### src/rtl/tow_match_scorer.sv
// tow_match_scorer: rope position, per-side game wins and best-of match result for tug-of-war.
// Optional feature macro SCORER_DOUBLE_STEP_EN enables per-position double-step handicaps.
module tow_match_scorer #(
  parameter int HALF       = 3,
  parameter int MATCH_WINS = 2,
  parameter int WINW       = 2
) (
  input  logic              clk,
  input  logic              rst,
  input  logic              winrnd,
  input  logic              right,
  input  logic              leds_on,
  input  logic              tie,
  input  logic [2*HALF:0]   switches_in,
  output logic [2*HALF+1:0] score,
  output logic [WINW-1:0]   wins_l,
  output logic [WINW-1:0]   wins_r,
  output logic              game_done,
  output logic              match_over,
  output logic              match_winner
);

  localparam int NPOS = 2*HALF + 3;
  localparam int PW   = $clog2(NPOS);

  localparam logic [PW-1:0]   POS_WL     = '0;
  localparam logic [PW-1:0]   POS_N      = PW'(HALF + 1);
  localparam logic [PW-1:0]   POS_WR     = PW'(2*HALF + 2);
  localparam logic [PW:0]     STEP_ONE   = (PW+1)'(1);
  localparam logic [PW:0]     STEP_TWO   = (PW+1)'(2);
  localparam logic [WINW-1:0] WIN_ONE    = WINW'(1);
  localparam logic [WINW-1:0] WIN_TARGET = WINW'(MATCH_WINS);

  typedef enum logic [1:0] {PLAY, GAME_OVER, MATCH_OVER} state_t;

  state_t          state, state_nx;
  logic [PW-1:0]   pos, pos_nx;
  logic [WINW-1:0] wins_l_nx, wins_r_nx;
  logic            game_done_nx, winner_nx;
  logic            push, mr, dbl;
  logic [PW:0]     step, pos_up;

`ifdef SCORER_DOUBLE_STEP_EN
  logic [2*HALF:0] sw_lat, sw_lat_nx;
`else
  logic unused_switches;
  assign unused_switches = ^switches_in;
`endif

  assign push = winrnd & ~tie;
  assign mr   = (right & leds_on) | (~right & ~leds_on);

`ifdef SCORER_DOUBLE_STEP_EN
  // Handicap bit k belongs to rope position k+1; a jumped light is never doubled.
  always_comb begin
    dbl = 1'b0;
    for (int k = 0; k <= 2*HALF; k++) begin
      if (pos == PW'(k + 1)) dbl = leds_on & sw_lat[k];
    end
  end
`else
  assign dbl = 1'b0;
`endif

  assign step   = dbl ? STEP_TWO : STEP_ONE;
  assign pos_up = {1'b0, pos} + step;

  always_comb begin
    state_nx     = state;
    pos_nx       = pos;
    wins_l_nx    = wins_l;
    wins_r_nx    = wins_r;
    game_done_nx = 1'b0;
    winner_nx    = match_winner;
`ifdef SCORER_DOUBLE_STEP_EN
    sw_lat_nx    = sw_lat;
`endif
    case (state)
      PLAY: begin
`ifdef SCORER_DOUBLE_STEP_EN
        if (pos == POS_N) sw_lat_nx = switches_in;
`endif
        if (push) begin
          if (mr) begin
            if (pos_up >= {1'b0, POS_WR}) begin
              pos_nx       = POS_WR;
              wins_r_nx    = wins_r + WIN_ONE;
              game_done_nx = 1'b1;
              if (wins_r_nx == WIN_TARGET) begin
                state_nx  = MATCH_OVER;
                winner_nx = 1'b1;
              end else begin
                state_nx = GAME_OVER;
              end
            end else begin
              pos_nx = pos_up[PW-1:0];
            end
          end else begin
            if ({1'b0, pos} <= step) begin
              pos_nx       = POS_WL;
              wins_l_nx    = wins_l + WIN_ONE;
              game_done_nx = 1'b1;
              if (wins_l_nx == WIN_TARGET) begin
                state_nx  = MATCH_OVER;
                winner_nx = 1'b0;
              end else begin
                state_nx = GAME_OVER;
              end
            end else begin
              pos_nx = pos - step[PW-1:0];
            end
          end
        end
      end
      // The restarting push only recentres the rope; it never moves it.
      GAME_OVER: begin
        if (push) begin
          pos_nx   = POS_N;
          state_nx = PLAY;
`ifdef SCORER_DOUBLE_STEP_EN
          sw_lat_nx = switches_in;
`endif
        end
      end
      MATCH_OVER: begin
        state_nx = MATCH_OVER;
      end
      default: begin
        state_nx = PLAY;
      end
    endcase
  end

  always_ff @(posedge clk or negedge rst) begin
    if (!rst) begin
      state        <= PLAY;
      pos          <= POS_N;
      wins_l       <= '0;
      wins_r       <= '0;
      game_done    <= 1'b0;
      match_winner <= 1'b0;
`ifdef SCORER_DOUBLE_STEP_EN
      sw_lat       <= '0;
`endif
    end else begin
      state        <= state_nx;
      pos          <= pos_nx;
      wins_l       <= wins_l_nx;
      wins_r       <= wins_r_nx;
      game_done    <= game_done_nx;
      match_winner <= winner_nx;
`ifdef SCORER_DOUBLE_STEP_EN
      sw_lat       <= sw_lat_nx;
`endif
    end
  end

  assign match_over = (state == MATCH_OVER);

  // LED word: left positions fill the upper half, right positions the lower half.
  always_comb begin
    score = '0;
    if (pos == POS_WL) begin
      score[2*HALF+1 -: HALF] = '1;
    end else if (pos == POS_WR) begin
      score[HALF-1:0] = '1;
    end else if (pos == POS_N) begin
      score[HALF+1 -: 2] = 2'b11;
    end else begin
      for (int p = 1; p <= HALF; p++) begin
        if (pos == PW'(p)) score[2*HALF+2-p] = 1'b1;
      end
      for (int p = HALF + 2; p <= 2*HALF + 1; p++) begin
        if (pos == PW'(p)) score[2*HALF+1-p] = 1'b1;
      end
    end
  end

endmodule

### config.mk
export PLATFORM = ihp-sg13g2
export DESIGN_NAME = tow_match_scorer
export DESIGN_NICKNAME = d
export VERILOG_FILES = /design/src/rtl/tow_match_scorer.sv
export SDC_FILE = /design/constraint.sdc
export NUM_CORES = 1
export LEC_CHECK = 0
export BUFFER_PORTS_ARGS = -buffer_cell sg13g2_buf_2
export CAP_MARGIN = 0
export CORE_AREA = 18 18 81 84
export CTS_CLUSTER_SIZE = 6
export DETAILED_ROUTE_END_ITERATION = 16
export DIE_AREA = 0 0 99 102
export GPL_TIMING_DRIVEN = 0
export RECOVER_POWER = 25
export SYNTH_ARGS = -nofsm -noshare
export SYNTH_HDL_FRONTEND = slang
export SYNTH_SLANG_ARGS = --single-unit
### constraint.sdc
create_clock -name clk -period 1.2 [get_ports clk]
set_input_delay 0.06 -clock clk [delete_from_list [all_inputs] [get_ports clk]]
set_output_delay 0.06 -clock clk [all_outputs]
set_load 0.01 [all_outputs]
==> Yosys cells after proc, flatten, opt, wreduce, memory -nomap -nowiden <==
Cells that the tools add are included.
{ "totals": {"register_bits": 12, "input_bits": 13, "out_inout_bits": 15, "wordCells": 85} }
{ "op_classes": {"addsub": 4, "order_cmp": 2, "eq_ne": 18, "muxes": 37, "bitwise": 8, "reduce_logical": 10} }
{ "ops": {"columns": ["cell", "n"], "rows": [
  ["$mux 4", 5],
  ["$eq 4x3->1 const B", 4],
  ["$mux 1", 16],
  ["$mux 2", 8],
  ["$mux 3", 4],
  ["$reduce_and 4->1", 3],
  ["$mux 5", 2],
  ["$eq 4x2->1 const B", 2],
  ["$pmux 4 s2", 1],
  ["$eq 2x2->1 const B", 3],
  ["$ne 3x3->1 const B", 2],
  ["$pmux 2 s3", 1],
  ["$reduce_and 6->1", 1],
  ["$reduce_bool 2->1", 3],
  ["$add 4x1->5 const B", 1],
  ["$ge 5x4->1 const B", 1],
  ["$add 2x1->2 const B", 2],
  ["$eq 4x1->1 const B", 1],
  ["$eq 4x4->1 const B", 1],
  ["$le 4x1->1 const B", 1],
  ["$logic_not 4->1", 1],
  ["$ne 2x1->1 const B", 2],
  ["$ne 2x2->1 const B", 2],
  ["$not 1->1", 4],
  ["other kinds (6)", 8]
]} }

==> Depth between registers and ports, before layout <==
Gate-level depths: netlist of run 1.
{ "depth": {"ltp_word": 7, "ltp_mapped": 5} }

==> Worst setup path before layout of run 1 <==
OpenSTA, ideal clock, no wires.
{ "synth_path": {"path_type": "flip-flop to flip-flop", "startpoint": "register pos[2]", "endpoint": "register wins_l[1]", "arrival_ns": 0.766, "t_required_ns": 1.077, "slack_ns": 0.311, "stages_incl_launch_ff": 6, "path_buffers": 1, "synth_period_minus_slack_ns": 0.889, "cell_sequence": "dfrbpq_1 > buf_8 > nand2b_1 > nor3_1 > nand3_1 > xnor2_1"} }
{ "synth_between": {"elab_chain_cells": 2} }
{ "synth_rtl": {"columns": ["item", "line", "rtl"], "rows": [
  ["start, declared", "37", "logic [PW-1:0] pos, pos_nx;"],
  ["start signal, assigned", "147", "pos <= pos_nx;"],
  ["$le 4x1->1", "99", "if ({1'b0, pos} <= step) begin"],
  ["$reduce_and 4->1 (no line)", null, null],
  ["end signal, assigned", "148", "wins_l <= wins_l_nx;"],
  ["end, declared", "16", "output logic [WINW-1:0] wins_l,"]
]} }
No other way between the ends.
A chain may end at the register's enable or synchronous reset.

==> Worst setup path after layout of run 1 <==
{ "layout_path": {"startpoint": "register pos[3]", "endpoint": "register wins_r[1]"} }
{ "layout_between": {"elab_chain_cells": 3} }
{ "layout_rtl": {"columns": ["item", "line", "rtl"], "rows": [
  ["$add 4x1->5", "66", "assign pos_up = {1'b0, pos} + step;"],
  ["$ge 5x4->1", "85", "if (pos_up >= {1'b0, POS_WR}) begin"],
  ["$reduce_and 4->1 (no line)", null, null],
  ["end signal, assigned", "149", "wins_r <= wins_r_nx;"],
  ["end, declared", "17", "output logic [WINW-1:0] wins_r,"]
]} }
No other way between the ends.

==> results of run 1 <==
## cells by family after synthesis
family | share of synthesized area
and+or+nand+nor | 0.322
AOI/OAI and AO/OA | 0.118
DFF | 0.422
buffers and inverters | 0.0612
xor gates and xnor gates | 0.0625
muxes | 0.0143
## path summary, 6_finish.rpt
| path | to | slack [ps] | cells after the start |
|---|---|---|---|
| worst min-delay path | pos[2] | 210 | 2 |
| min in group clk | state[0] | 230 | 4 |
| max in group asynchronous | wins_l[0] | 850 | 2 |
| worst max-delay path | wins_r[1] | 120 | 6 |
| worst min register to register | wins_l[1] | 300 | 1 |
| worst max register to register | wins_r[1] | 120 | 6 |
## cells in the final DEF, fill, tap and decap left out, types with 2 or more instances in the layout
cell,instances
nor2_1,6
dfrbpq_1,12
nand3b_1,2
nand2_1,5
buf_1,11
nand3_1,3
buf_2,23
nor3_1,9
o21ai_1,7
or3_1,2
nor2b_1,4
inv_1,6
and2_1,2
or4_1,2
xnor2_1,5
nand2b_1,5
a21oi_1,7
## Yosys cell counts (all sizes together), types with 3 or more instances
cell    instances
buf             5
dfrbpq         12
o21ai           7
nand2b          5
nor3           10
inv             6
a21oi           8
nand3           3
xnor2           5
nor2            6
nor2b           5
nand2           6
## layout make-up
type	count	area, um^2	area share
buffer	5	52.6	0.0318
clock buffer	3	27.2	0.0164
inverter	6	32.7	0.0197
multi-input combinational	71	724	0.437
sequential	12	588	0.355
timing repair buffer	27	232	0.140
## through the flow
stage	hold slack (ps)	power [mW]
CTS	204	0.743
floorplan	157	0.591
finish	214	0.743
global placement	282	0.618
global route	231	0.767
detailed placement	282	0.623
## layer usage
metal | vias to the layer above | track usage | routed length, um
Metal5 | - | 0 | 0
Metal4 | 0 | 0 | 17
Metal3 | 4 | 0.0565 | 1070
Metal2 | 331 | 0.103 | 1590
Metal1 | 391 | - | -
## state kept, by name, indices dropped and copies added (netlist names)
signal        flops
game_done         1
state             2
match_winner      1
wins_l            2
wins_r            2
pos               4
## power by group
part | total (mW) | switching, mW | internal (mW)
logic | 0.0845 | 0.0479 | 0.0366
registers | 0.531 | 0.00453 | 0.526
clock network | 0.127 | 0.0770 | 0.0500
## what timing repair did
action	in CTS	in global routing
hold buffers	0	0
setup buffers	0	0
gates resized for setup	0	2
setup endpoints to repair	0	2
## worst max-delay path, stage by stage (launching register included)
cell      delay (ps)
dfrbpq_1         220
buf_1            100
buf_1            160
inv_1            120
a21oi_2          130
nand3_1          120
xnor2_1          110
==> PnR_summary.wiki, run 1 <==
{| class="wikitable"
! Metric !! Value
|-
| First DRT Iteration DRCs || 39
|-
| Net total in the final layout || 139
|-
| Pins over their fanout limit || 0
|-
| Via total after detailed routing || 726
|-
| Summed instance area of the synthesized netlist || 1390 um^2
|-
| Hold Fails Final Rpt || 0
|-
| Number of pins with negative max-slew slack in the final report || 0
|-
| Vias per std cell || 5.85
|-
| Max-cap violation count || 0
|-
| Crit path arrival time || 1130 ps
|-
| Type of element capturing the critical path || flop
|-
| Cell count after placement || 121
|-
| I/O pins || 28
|-
| Main flop type after synthesis || dfrbpq_1
|-
| Crit path kind || reg2reg
|-
| GR Overflow Total || 0
|-
| Effective utilization at floorplan || 0.348
|-
| Detailed Place HPWL || 2150 um
|-
| Gate count of the mapped netlist || 94
|-
| Max FO, Critical Path || 8
|-
| Post-Synthesis Mean Instance Area || 14.8 um^2
|-
| Number of flip-flops and latches in the synthesized netlist || 12
|-
| Antenna violations before repair || 0
|-
| Required @ worst endpoint || 1250 ps
|-
| Minimum clock period || 1080 ps
|-
| Root Buffer || buf_2
|-
| Standard-cell row count || 17
|-
| Total clock buffers created by CTS || 3
|-
| Detailed-router iteration count before antenna repair || 4
|-
| Setup repair after global routing missed its margin || no
|-
| Post-placement cell area || 1630 um^2
|-
| Fin crit share || 0.901
|-
| Slew @ Worst Pin || 265 ps
|-
| Number of global-route vias before repair || 758
|-
| Final core utilization || 0.413
|-
| Well tap count || 0
|-
| Number of buffers inserted by port buffering || 20
|-
| Warning count from the yosys run || 1
|-
| Share of the synthesized area in the top cell type || 0.422
|-
| Reg clk slew, reported paths || 70 ps
|-
| Worst hold-check path type || in2async
|-
| Clk_skew || 2.26 ps
|-
| Number of diodes added for antenna fixing || 0
|-
| Worst setup slack after placement || 134 ps
|-
| Number of unique standard cell types used by synthesis || 28
|-
| Largest area contributor in the netlist || dfrbpq_1
|-
| Part of the Yosys area used for sequential elements || 0.422
|-
| Start point of the critical path || pos[3]
|-
| Overall track demand over capacity in global routing || 0.0388
|-
| Maximum operating frequency || 925 MHz
|-
| Cell area power density || 448 nW/um^2
|-
| Worst r2r src || pos[3]
|-
| TritonCTS clock tree || built
|-
| Leakage component of the power || 151 nW
|-
| Routed wire per std cell || 21.6 um
|-
| Rel. slew slack || 0.894
|-
| Fin area || 1660 um^2
|-
| Total of endpoints with negative setup slack in the final report || 0
|-
| Layout cell share with drive strength beyond 1 || 0.234
|-
| Final setup margin || 118 ps
|-
| ANT nets after route || 0
|-
| Run status || finished clean
|-
| Category of the worst setup path launch point || flop
|-
| Core area || 4010 um^2
|-
| Y dimension of the die || 102 um
|-
| Final GP Congestion || 0.479
|-
| DRC Markers || 0
|-
| Pin count of the biggest net entering global routing || 9
|-
| Clock insertion delay at the later pin of the skew report || 160 ps
|-
| Count of placed standard cells in the final layout, fillers left out || 124
|-
| Horizontal die dimension || 99 um
|-
| Cell types with the largest area share after synthesis || dfrbpq_1 (42%), nor3_1 (5.9%), xnor2_1 (5.2%), a21oi_1 (4.6%), o21ai_1 (4.6%)
|-
| Peak supply drop || 2450 uV
|-
| Post-detailed-routing wire length || 2680 um
|-
| Total die area || 10100 um^2
|-
| Layout-stage area growth over the synthesis result || 18.9%
|-
| Net count of the mapped netlist || 107
|-
| Filler cell count || 274
|-
| Global-route wire length before repair || 4460 um
|-
| Setup tns final || 0 ps
|-
| Total number of H-tree levels || 1
|-
| CTS max path bufs || 2
|-
| Number of sinks on the clock net || 12
|}
Note: power is estimated with default switching activity, not from simulation.
==> run 2: changes to the inputs <==
--- a/config.mk
+++ b/config.mk
@@ -8,11 +8,11 @@
 export BUFFER_PORTS_ARGS = -buffer_cell sg13g2_buf_2
 export CAP_MARGIN = 0
 export CORE_AREA = 18 18 81 84
+export CTS_BUF_LIST = sg13g2_buf_2
 export CTS_CLUSTER_SIZE = 6
 export DETAILED_ROUTE_END_ITERATION = 16
 export DIE_AREA = 0 0 99 102
 export GPL_TIMING_DRIVEN = 0
-export RECOVER_POWER = 25
 export SYNTH_ARGS = -nofsm -noshare
 export SYNTH_HDL_FRONTEND = slang
 export SYNTH_SLANG_ARGS = --single-unit
==> run 2 against run 1 <==
Non-clock buffer count unchanged. Register-to-register slack is essentially flat. Global-route usage unchanged. Critical path depth unchanged. Core utilization about the same. Fmax is the same. Critical endpoint unchanged.
==> PnR_summary.wiki, run 2 (same netlist as run 1, synthesis figures left out) <==
{| class="wikitable"
! Metric !! Value
|-
| Antenna violations before repair || 0 (unchanged)
|-
| Worst hold slack || 205 ps (-9.19 ps)
|-
| I/O pins || 28 (unchanged)
|-
| Detailed Place HPWL || 2150 um (unchanged)
|-
| Total die area || 10100 um^2 (unchanged)
|-
| Crit path arrival time || 1130 ps (about the same)
|-
| First DRT Iteration DRCs || 38 (-2.6%)
|-
| Total clock buffers created by CTS || 3 (unchanged)
|-
| Reg clk slew, reported paths || 70 ps (about the same)
|-
| Clk_skew || 2.26 ps (-0.0000100 ps)
|-
| Hold Fails Final Rpt || 0 (unchanged)
|-
| Count of placed standard cells in the final layout, fillers left out || 124 (unchanged)
|-
| Total of endpoints with negative setup slack in the final report || 0 (unchanged)
|-
| Horizontal die dimension || 99 um (unchanged)
|-
| DRC Markers || 0 (unchanged)
|-
| Rel. slew slack || 0.894 (unchanged)
|-
| Worst setup slack after placement || 134 ps (unchanged)
|-
| Setup tns final || 0 ps (unchanged)
|-
| Effective utilization at floorplan || 0.348 (unchanged)
|-
| Number of pins with negative max-slew slack in the final report || 0 (unchanged)
|-
| Root Buffer || buf_2
|-
| Run status || finished clean
|-
| Cells traversed along the worst timing path || buf_1 -> buf_1 -> inv_1 -> a21oi_2 -> nand3_1 -> xnor2_1
|-
| Detailed-router iteration count before antenna repair || 4 (unchanged)
|-
| Required @ worst endpoint || 1250 ps (about the same)
|-
| Peak supply drop || 2460 uV (+0.31%)
|-
| Pins over their fanout limit || 0 (unchanged)
|-
| Leakage component of the power || 151 nW (about the same)
|-
| Cell count after placement || 121 (unchanged)
|-
| Library cell contributing the largest single delay on the critical path || dfrbpq_1
|-
| Final GP Congestion || 0.479 (unchanged)
|-
| TritonCTS clock tree || built
|-
| Routed wire per std cell || 21.6 um (+0.11%)
|-
| Fin crit share || 0.901 (unchanged)
|-
| Type of element capturing the critical path || flop
|-
| Standard-cell row count || 17 (unchanged)
|-
| Maximum operating frequency || 925 MHz (unchanged)
|-
| Number of flip-flops under the largest register name || 4 (unchanged)
|-
| Number of buffers inserted by port buffering || 20 (unchanged)
|-
| Cell area power density || 448 nW/um^2 (about the same)
|-
| Slowest Stage Delay on Critical Path || 220 ps (about the same)
|-
| CTS max path bufs || 2 (unchanged)
|-
| ANT nets after route || 0 (unchanged)
|-
| Layout cell share with drive strength beyond 1 || 0.242 (+0.00806)
|-
| Layout-stage area growth over the synthesis result || 19.0%
|-
| Number of sinks on the clock net || 12 (unchanged)
|-
| Pin count of the biggest net entering global routing || 9 (unchanged)
|-
| Clock insertion delay at the later pin of the skew report || 160 ps (about the same)
|-
| Worst path bufs/invs || 3 (unchanged)
|-
| Global-route wire length before repair || 4460 um (unchanged)
|-
| Number of global-route vias before repair || 758 (unchanged)
|-
| Net total in the final layout || 139 (unchanged)
|-
| Well tap count || 0 (unchanged)
|-
| Overall track demand over capacity in global routing || 0.0388 (unchanged)
|-
| Final setup margin || 118 ps (unchanged)
|-
| Setup repair after global routing missed its margin || no
|-
| Vias per std cell || 5.85 (unchanged)
|-
| Cell family contributing the most delay on the critical path || buffers and inverters
|-
| GR Overflow Total || 0 (unchanged)
|-
| Depth of the worst register-to-register path || 6 (unchanged)
|-
| Category of the worst setup path launch point || flop
|-
| Fin area || 1660 um^2 (+0.11%)
|-
| Post-route total power || 0.743 mW (about the same)
|-
| Crit path kind || reg2reg
|-
| Core area || 4010 um^2 (unchanged)
|-
| Number of diodes added for antenna fixing || 0 (unchanged)
|-
| Most frequent cells in the layout || buf_2 (24), dfrbpq_1 (12), buf_1 (10), nor3_1 (9)
|-
| Via total after detailed routing || 726 (unchanged)
|-
| Minimum clock period || 1080 ps (unchanged)
|-
| Total number of H-tree levels || 1 (unchanged)
|-
| Y dimension of the die || 102 um (unchanged)
|-
| Final core utilization || 0.414 (+0.000453)
|-
| Max FO, Critical Path || 8 (unchanged)
|-
| Worst hold-check path type || in2async
|-
| Register with the highest flop count || pos
|-
| Post-placement cell area || 1630 um^2 (unchanged)
|-
| Post-detailed-routing wire length || 2680 um (+0.11%)
|-
| Max-cap violation count || 0 (unchanged)
|-
| Worst path most repeated cell || buf_1
|-
| Setup Fix Bufs, Post-CTS || 0 (unchanged)
|-
| Slew @ Worst Pin || 265 ps (unchanged)
|-
| Critical path depth in cells || 6 (unchanged)
|-
| Most common cell after layout, fill and taps aside || buf_2
|}
## run 2: changes by cell type in the layout (fill, tap and decap cells not counted)
cell / before / now
buf_2: 23 / 24
buf_1: 11 / 10
## run 2: worst paths after layout
kind	from	endpoint	slack, ps
worst max-delay path	pos[3]	wins_r[1]	120
worst max register to register	pos[3]	wins_r[1]	120
max in group asynchronous	rst	wins_l[0]	860
worst min-delay path	rst	pos[2]	210
min in group clk	winrnd	state[0]	230
worst min register to register	wins_l[1]	wins_l[1]	300
## run 2: area by class of cell
type	count	area (um^2)
fill	273	2350
multi-input combinational	71	724
sequential	12	588
timing repair buffer	27	234
buffer	5	52.6
inverter	6	32.7
clock buffer	3	27.2
## run 2: what timing repair did
action / 4_1_cts / 5_1_grt
hold buffers: 0 / 0
endpoints found under the setup margin: 0 / 2
gates resized for setup: 0 / 2
## run 2: where the power goes
group          internal [mW]  switching, mW
sequential             0.526        0.00453
combinational         0.0369         0.0479
clock                 0.0500         0.0770
## run 2: worst register-to-register path, stage delays in order, from the launching register on
cell and delay, ps:
dfrbpq_1 220, buf_1 100, buf_1 160, inv_1 120, a21oi_2 130, nand3_1 120
xnor2_1 110
## run 2: layer usage
layer   wire (um)  up-vias  GRT usage
Metal4         17        0          0
Metal2       1590      331      0.103
Metal1          -      391          -
Metal3       1070        4     0.0565
Metal5          0        -          0
